$ cat config.mk
export PLATFORM = ihp-sg13g2
export DESIGN_NAME = player_move_scheduler_flat
export DESIGN_NICKNAME = d
export VERILOG_FILES = /design/src/rtl/player_move_scheduler_if.sv /design/src/rtl/player_move_scheduler.sv /design/src/flat_wrapper.sv
export SDC_FILE = /design/constraint.sdc
export NUM_CORES = 1
export LEC_CHECK = 0
export BUFFER_PORTS_ARGS = -buffer_cell sg13g2_buf_4
export CORE_MARGIN = 20
export CORE_UTILIZATION = 29
export DETAILED_ROUTE_END_ITERATION = 16
export PLACE_DENSITY = 0.55
export REMOVE_ABC_BUFFERS = 1
export SLEW_MARGIN = 20
export SYNTH_ARGS = -nofsm -noshare
export SYNTH_HDL_FRONTEND = slang
export SYNTH_SLANG_ARGS = --single-unit
$ cat constraint.sdc
create_clock -name clk -period 2.1 [get_ports clk]
set_input_delay 0.42 -clock clk [delete_from_list [all_inputs] [get_ports clk]]
set_output_delay 0.42 -clock clk [all_outputs]
set_load 0.005 [all_outputs]
$ cat src/rtl/player_move_scheduler_if.sv
// Step command channel between the move scheduler and the position datapath.
// Master drives a single-axis step; slave accepts it with step_ready.
interface player_move_scheduler_if;
   logic step_valid;
   logic step_axis;
   logic step_dec;
   logic step_ready;

   modport master (
      output step_valid,
      output step_axis,
      output step_dec,
      input  step_ready
   );

   modport slave (
      input  step_valid,
      input  step_axis,
      input  step_dec,
      output step_ready
   );
endinterface

$ cat src/rtl/player_move_scheduler.sv
// Turns held direction buttons into rate-limited single-step commands,
// with opposing-button cancel, field bound drop and diagonal axis alternation.
module player_move_scheduler #(
   parameter int unsigned TICK_DIV   = 1666667,
   parameter int unsigned X_MAX      = 79,
   parameter int unsigned Y_MAX      = 59,
   parameter logic [3:0]  PLAY_STATE = 4'd2
) (
   input  logic       clk,
   input  logic       rst,
   input  logic [3:0] state,
   input  logic       up,
   input  logic       down,
   input  logic       left,
   input  logic       right,
   input  logic [6:0] pos_x,
   input  logic [6:0] pos_y,
   player_move_scheduler_if.master step,
   output logic       busy,
   output logic       overrun
);

   typedef enum logic [1:0] {
      IDLE   = 2'd0,
      ISSUE1 = 2'd1,
      ISSUE2 = 2'd2
   } fsm_t;

   localparam logic [20:0] TICK_LAST = 21'(TICK_DIV - 1);
   localparam logic [6:0]  XM        = 7'(X_MAX);
   localparam logic [6:0]  YM        = 7'(Y_MAX);

   fsm_t        fsm_q, fsm_d;
   logic [20:0] cnt_q, cnt_d;
   logic        axis_q, axis_d;
   logic        dec_q, dec_d;
   logic        pend_q, pend_d;
   logic        pend_dec_q, pend_dec_d;
   logic        prio_q, prio_d;

   logic play, any_btn, tick, hs;
   logic y_req, x_req;

   assign play    = (state == PLAY_STATE);
   assign any_btn = up | down | left | right;
   assign tick    = play & (cnt_q == TICK_LAST);

   // Opposing buttons cancel; a move off the field is dropped at sample time.
   assign y_req = (up ^ down)
                & ~(up & (pos_y >= YM))
                & ~(down & (pos_y == 7'd0));
   assign x_req = (left ^ right)
                & ~(right & (pos_x >= XM))
                & ~(left & (pos_x == 7'd0));

   assign step.step_valid = (fsm_q != IDLE);
   assign step.step_axis  = axis_q;
   assign step.step_dec   = dec_q;
   assign busy            = (fsm_q != IDLE);
   assign overrun         = tick & (fsm_q != IDLE);
   assign hs              = step.step_valid & step.step_ready;

   always_comb begin
      if (!play || !any_btn || tick) cnt_d = '0;
      else                           cnt_d = cnt_q + 21'd1;
   end

   always_comb begin
      fsm_d      = fsm_q;
      axis_d     = axis_q;
      dec_d      = dec_q;
      pend_d     = pend_q;
      pend_dec_d = pend_dec_q;
      prio_d     = prio_q;
      if (!play) begin
         fsm_d  = IDLE;
         pend_d = 1'b0;
      end else begin
         unique case (fsm_q)
            IDLE: begin
               if (tick && (y_req || x_req)) begin
                  fsm_d  = ISSUE1;
                  pend_d = y_req & x_req;
                  if (y_req && x_req) begin
                     axis_d     = prio_q;
                     dec_d      = prio_q ? down : left;
                     pend_dec_d = prio_q ? left : down;
                  end else if (y_req) begin
                     axis_d = 1'b1;
                     dec_d  = down;
                  end else begin
                     axis_d = 1'b0;
                     dec_d  = left;
                  end
               end
            end
            ISSUE1: begin
               if (hs) begin
                  if (pend_q) begin
                     fsm_d  = ISSUE2;
                     axis_d = ~axis_q;
                     dec_d  = pend_dec_q;
                  end else begin
                     fsm_d = IDLE;
                  end
               end
            end
            ISSUE2: begin
               if (hs) begin
                  fsm_d  = IDLE;
                  pend_d = 1'b0;
                  prio_d = ~prio_q;
               end
            end
            default: fsm_d = IDLE;
         endcase
      end
   end

   always_ff @(posedge clk or posedge rst) begin
      if (rst) begin
         fsm_q      <= IDLE;
         cnt_q      <= '0;
         axis_q     <= 1'b0;
         dec_q      <= 1'b0;
         pend_q     <= 1'b0;
         pend_dec_q <= 1'b0;
         prio_q     <= 1'b1;
      end else begin
         fsm_q      <= fsm_d;
         cnt_q      <= cnt_d;
         axis_q     <= axis_d;
         dec_q      <= dec_d;
         pend_q     <= pend_d;
         pend_dec_q <= pend_dec_d;
         prio_q     <= prio_d;
      end
   end

endmodule

$ cat src/flat_wrapper.sv
// flat-port wrapper written by rule: the top's interface ports become plain ports
module player_move_scheduler_flat 
#(
   parameter int unsigned TICK_DIV   = 1666667,
   parameter int unsigned X_MAX      = 79,
   parameter int unsigned Y_MAX      = 59,
   parameter logic [3:0]  PLAY_STATE = 4'd2
)
  (clk, rst, state, up, down, left, right, pos_x, pos_y, busy, overrun, step_step_valid, step_step_axis, step_step_dec, step_step_ready);
  player_move_scheduler_if step_i ();
  input  logic clk;
  input  logic rst;
  input  logic [3:0] state;
  input  logic up;
  input  logic down;
  input  logic left;
  input  logic right;
  input  logic [6:0] pos_x;
  input  logic [6:0] pos_y;
  output logic busy;
  output logic overrun;
  output wire logic [$bits(step_i.step_valid)-1:0] step_step_valid;
  output wire logic [$bits(step_i.step_axis)-1:0] step_step_axis;
  output wire logic [$bits(step_i.step_dec)-1:0] step_step_dec;
  input wire logic [$bits(step_i.step_ready)-1:0] step_step_ready;
  assign step_step_valid = step_i.step_valid;
  assign step_step_axis = step_i.step_axis;
  assign step_step_dec = step_i.step_dec;
  assign step_i.step_ready = step_step_ready;
  player_move_scheduler #(.TICK_DIV(TICK_DIV), .X_MAX(X_MAX), .Y_MAX(Y_MAX), .PLAY_STATE(PLAY_STATE)) u_core (.clk(clk), .rst(rst), .state(state), .up(up), .down(down), .left(left), .right(right), .pos_x(pos_x), .pos_y(pos_y), .step(step_i), .busy(busy), .overrun(overrun));
endmodule
==> metrics, run 1 <==
status finished clean; Crit-path slowest cell nand4_1; RR Endpoint u_core.cnt_q[11]; Sw Share 0.135; Leak Pwr 385 nW; most frequent CP cell nand4_1; post-synthesis sequential area ratio 0.482; RSZ-0062 raised after global routing no; grt total ovfl 0; DIE AREA 0.0193 mm²; Setup Crit Path Kind reg -> out; maxcap violations 0; Final min period 1720 ps; n_taps 0; NetSw 0.000131 W; WP data arrival 1300 ps; top post-synthesis cells by area dfrbpq_1 48%, nor2_1 7.4%, xnor2_1 6.6%; CP cell instances nand4_1 -> nor4_2 -> nand4_1 -> nor2b_1 -> buf_4; storage element area 0.00137 mm²; reg2reg start u_core.cnt_q[11]; Synth Register Bits 28; max-fanout violation count 0; Final setup viols 0; Initial Utilization 0.306; Worst slew margin 0.866; worst hold path cell count 1; min-delay worst type reg -> reg; core box area 0.00930 mm²; Global Route Usage Sum 0.0369; Clk Latency, worst-skew pair 190 ps; ANT cells 0; layout net count 242; Max VDD drop 1640 µV; Post-Syn Instances 176; slew at the pin closest to its max-slew limit 335 ps; die width 139 µm; first-pass GRT wire length 8020 µm; Setup Fix Bufs, Post-CTS 0; internal power 0.000837 W; startpoint types flop; clock sink total 28; final hold viol count 0; # rows 25; CP endpoint kind primary output; period utilization 0.817; CTS tree done; Synth top cells by count 29 x nor2_1, 28 x dfrbpq_1, 13 x xnor2_1, 12 x inv_1, 12 x nand2_1; fillcell total 594; required time worst endpoint 1680 ps; PortBufs 29; Logic pwr share 0.058; layout cell share with drive strength beyond 1 0.172; iteration-0 DRC count of the detailed router 42; Yosys top cell area share 0.482; Power per Cell Area 287 mW/mm²; Synth Flop Type dfrbpq_1; cts hold-fix bufs 0; CP Max Fanout 5; initial antenna violation count 0; hold_ws 290 ps; Inserted Clock Buffers 5; H-tree Lvls 2; reg2reg setup slack 570 ps; R2R depth 7; Worst Hold Endpoint u_core.fsm_q[0]; area leader, netlist dfrbpq_1; clock skew 2.07 ps; DP Wirelength 4010 µm; clock power share 0.199; I/O pins 30; residual DRC count 0; Hold Startpoint u_core.fsm_q[1]; Mapped Area 0.00284 mm²; post-route setup TNS 0 ps; Vias/cell 5.93; GPL Wtd Cong 0.501; post-synth cell types 29; drt first pass iters 4; deepest clock path buffer count 2; Final Max Tran Viols 0; register share of total power 0.743; CTS Root Cell buf_4; vias in the first global route 1362; final WL 4940 µm; Worst-path clk slew 50 ps; warnings from Yosys 1; post-CTS sizing 0; Routed WL per cell 23.0 µm; area of the multi-input gates 0.00138 mm²; largest net degree at the start of global routing 9; FMAX 583 MHz; most frequent cell after synthesis nor2_1; slowest stage delay, CP 280 ps; die height 139 µm; area delta synth->final 18.5%; syn_area_per_cell 16.2 µm²; final antenna-violating net count 0; Via Count 1275
routing by layer:
| layer | wire [µm] | share of wire | global-route usage | vias up |
|---|---|---|---|---|
| Metal5 | 0 | 0 | 0 | - |
| Metal4 | 98 | 0.020 | 0 | 0 |
| Metal3 | 2220 | 0.45 | 0.0611 | 17 |
| Metal2 | 2620 | 0.53 | 0.0897 | 552 |
| Metal1 | - | - | - | 706 |
area by class of cell:
cell class / instances / share of cell area
inverter: 12 / 0.0194
clock buffer: 5 / 0.0215
multi-input combinational: 133 / 0.410
sequential: 28 / 0.407
timing repair buffer: 37 / 0.142
state kept, by name, indices dropped and copies added, names as in the netlist:
name                   cells
u_core.cnt_q              21
u_core.fsm_q               2
u_core.pend_dec_q          1
u_core.pend_q              1
u_core.prio_q              1
u_core.step.step_axis      1
u_core.step.step_dec       1
power groups by stage:
stage / Clock, W / Combinational [W] / Sequential (W)
floorplan: 0 / 0.0000214 / 0.000729
global placement: 0 / 0.0000572 / 0.000729
detailed placement: 0 / 0.0000573 / 0.000729
CTS: 0.000202 / 0.0000575 / 0.000718
global route: 0.000222 / 0.0000625 / 0.000717
finish: 0.000193 / 0.0000565 / 0.000719
stage by stage:
step | area, µm² | utilization | instances | setup WS [ps] | total power (W)
after floorplan | 2820 | - | 173 | 678 | 0.000750
after global placement | 3300 | 0.355 | 210 | 500 | 0.000786
after detailed placement | 3300 | 0.355 | 210 | 501 | 0.000787
after CTS | 3370 | 0.362 | 215 | 336 | 0.000978
after global routing | 3370 | 0.362 | 215 | 210 | 0.00100
final | 3370 | 0.362 | 215 | 385 | 0.000968
worst max-delay path, delay by kind of cell, from the launching register on:
kind,cells,cell delay [ps]
buffers and inverters,1,120
AND/OR/NAND/NOR,4,760
flip-flops,1,230
logic make-up after synthesis:
group	after synthesis	share of synthesized area
simple gates	91	0.288
mux	4	0.0255
buf+inv	15	0.0319
xor+xnor	21	0.107
flops	28	0.482
compound gates	17	0.0651
layout by cell type (no fill, tap or decap), types with 6 or more instances in the layout:
master,n
inv_1,12
buf_4,34
nand2_1,12
nor3_1,6
dfrbpq_1,28
nand4_1,10
xnor2_1,13
nor2_1,29
buf_1,8
a21oi_1,6
nor4_1,7
nand3_1,6
xor2_1,8
how the worst max path moves through the flow:
stage | startpoint | to | slack [ps] | depth (start not counted)
2_1_floorplan | state[2] | u_core.cnt_q[10] | 680 | 5
3_3_place_gp | state[2] | overrun | 500 | 6
3_5_place_dp | state[2] | u_core.cnt_q[11] | 500 | 8
4_1_cts | u_core.cnt_q[11] | overrun | 340 | 5
5_1_grt | u_core.cnt_q[11] | overrun | 210 | 5
6_report | u_core.cnt_q[11] | overrun | 380 | 5
(Power assumes the default switching activity.)
==> inputs of run 2 (changes only) <==
Clock period 2.1 ns to 1.6 ns, I/O delays scaled along.
==> run 2 against run 1 <==
Compared with the run above: worst hold slack improved by 13 ps; cell count rose by 2.3%; via count rose by 1.3%; critical endpoint unchanged; die area did not move; highest routed layer unchanged; sequential share of layout area fell by 0.47 points.
==> metrics, run 2 (same netlist as run 1, synthesis figures left out) <==
layout net count 247; DIE AREA 0.0193 mm²; clock sink total 28; largest net degree at the start of global routing 9; GPL Wtd Cong 0.492; post-route setup TNS 0 ps; Placed Instances 211; min-delay worst type reg -> reg; top flop regs u_core.cnt_q x21, u_core.fsm_q x2; slowest stage delay, CP 220 ps; delay-heaviest family, CP simple AND/OR/NAND/NOR gates; Global Route Usage Sum 0.0360; final antenna-violating net count 0; grt total ovfl 0; Metal2 Wirelength 2690 µm; max reg flops 21; clock skew 3.59 ps; final hold viol count 0; slew at the pin closest to its max-slew limit 335 ps; core box area 0.00930 mm²; Vias/cell 5.87; initial antenna violation count 0; required time worst endpoint 1280 ps; startpoint types flop; deepest clock path buffer count 2; die width 139 µm; max-fanout violation count 0; residual DRC count 0; area delta synth->final 20.0%; Initial Utilization 0.306; period utilization 0.920; CP endpoint kind primary output; first-pass GRT wire length 7970 µm; Final min period 1470 ps; worst path bufs/invs 2; Post-Place Cell Area 0.00331 mm²; Leak Pwr 380 nW; hold_ws 304 ps; Final Cell Area 0.00341 mm²; Max VDD drop 2850 µV; DR top layer Metal4; die height 139 µm; CP cell instances nand4_1 -> nor4_2 -> nand4_1 -> buf_2 -> nor2b_1 -> buf_4; PortBufs 29; Crit-path slowest cell dfrbpq_1; DP Wirelength 3980 µm; Metal4 Routed Length 31 µm; Clk Latency, worst-skew pair 190 ps; fillcell total 608; Worst-path clk slew 50 ps; Setup Crit Path Kind reg -> out; most frequent CP cell nand4_1; final non-filler cell total 220; maxcap violations 0; CTS Root Cell buf_4; Inserted Clock Buffers 5; Power per Cell Area 374 mW/mm²; n_taps 0; Final Max Tran Viols 0; status finished clean; Worst slew margin 0.866; storage element area 0.00137 mm²; vias in the first global route 1387; cts hold-fix bufs 0; ANT cells 0; Via Count 1291; iteration-0 DRC count of the detailed router 43; H-tree Lvls 2; Biggest register u_core.cnt_q; # rows 25; area of the multi-input gates 0.00138 mm²; CTS tree done; drt first pass iters 4; Routed WL per cell 22.0 µm; final WL 4850 µm; CP Max Fanout 5; Util after Layout 0.367; WP data arrival 1150 ps; FMAX 680 MHz; RSZ-0062 raised after global routing no; most common cell after layout, fill and taps aside buf_4; layout cell share with drive strength beyond 1 0.186; most frequent cells in the layout 34 x buf_4, 29 x nor2_1, 27 x dfrbpq_1; I/O pins 30; WL Metal3 2130 µm; Final setup viols 0
[run 2: cell count changes in the layout (fill, tap and decap cells not counted)]
cell	previous run	this run
dfrbpq_1	28	27
buf_1	8	10
buf_2	0	3
dfrbpq_2	0	1
[run 2: where the power goes]
group | total, W | internal, W | switching [W]
registers | 0.000943 | 0.000943 | 0.000000741
clock network | 0.000259 | 0.000116 | 0.000142
logic | 0.0000743 | 0.0000404 | 0.0000338
total | 0.00128 | 0.00110 | 0.000177
[run 2: final cells by class]
type | count | share of cell area
multi-input cells | 133 | 0.405
flip-flops and latches | 28 | 0.402
repair buffers | 42 | 0.153
clock buffers | 5 | 0.0213
inverters | 12 | 0.0191
[run 2: worst paths after layout]
check	start	end	slack [ps]	depth (start not counted)
min in group asynchronous	rst	u_core.cnt_q[7]	440	2
min reg2reg	u_core.fsm_q[1]	u_core.fsm_q[0]	300	1
max	u_core.cnt_q[9]	overrun	130	6
min	u_core.fsm_q[1]	u_core.fsm_q[0]	300	1
max in group asynchronous	rst	u_core.cnt_q[13]	870	3
max reg2reg	u_core.cnt_q[9]	u_core.cnt_q[20]	160	8
[run 2: per-stage QoR]
| step | total power (W) | setup WS, ps |
|---|---|---|
| 2_1_floorplan | 0.000985 | 278 |
| 3_3_place_gp | 0.00103 | 163 |
| 3_5_place_dp | 0.00103 | 129 |
| 4_1_cts | 0.00129 | 17.8 |
| 5_1_grt | 0.00131 | 24.7 |
| 6_report | 0.00128 | 129 |
[run 2: metal layers]
layer,vias to the layer above,track usage
Metal5,-,0
Metal4,0,0
Metal1,715,-
Metal3,6,0.0565
Metal2,570,0.0919
[run 2: what timing repair did]
item | CTS | global route
setup buffers | 1 | 3
hold endpoints to repair | 0 | 0
pin swaps | 1 | 3
resized for setup | 0 | 2
setup endpoints to repair | 1 | 1
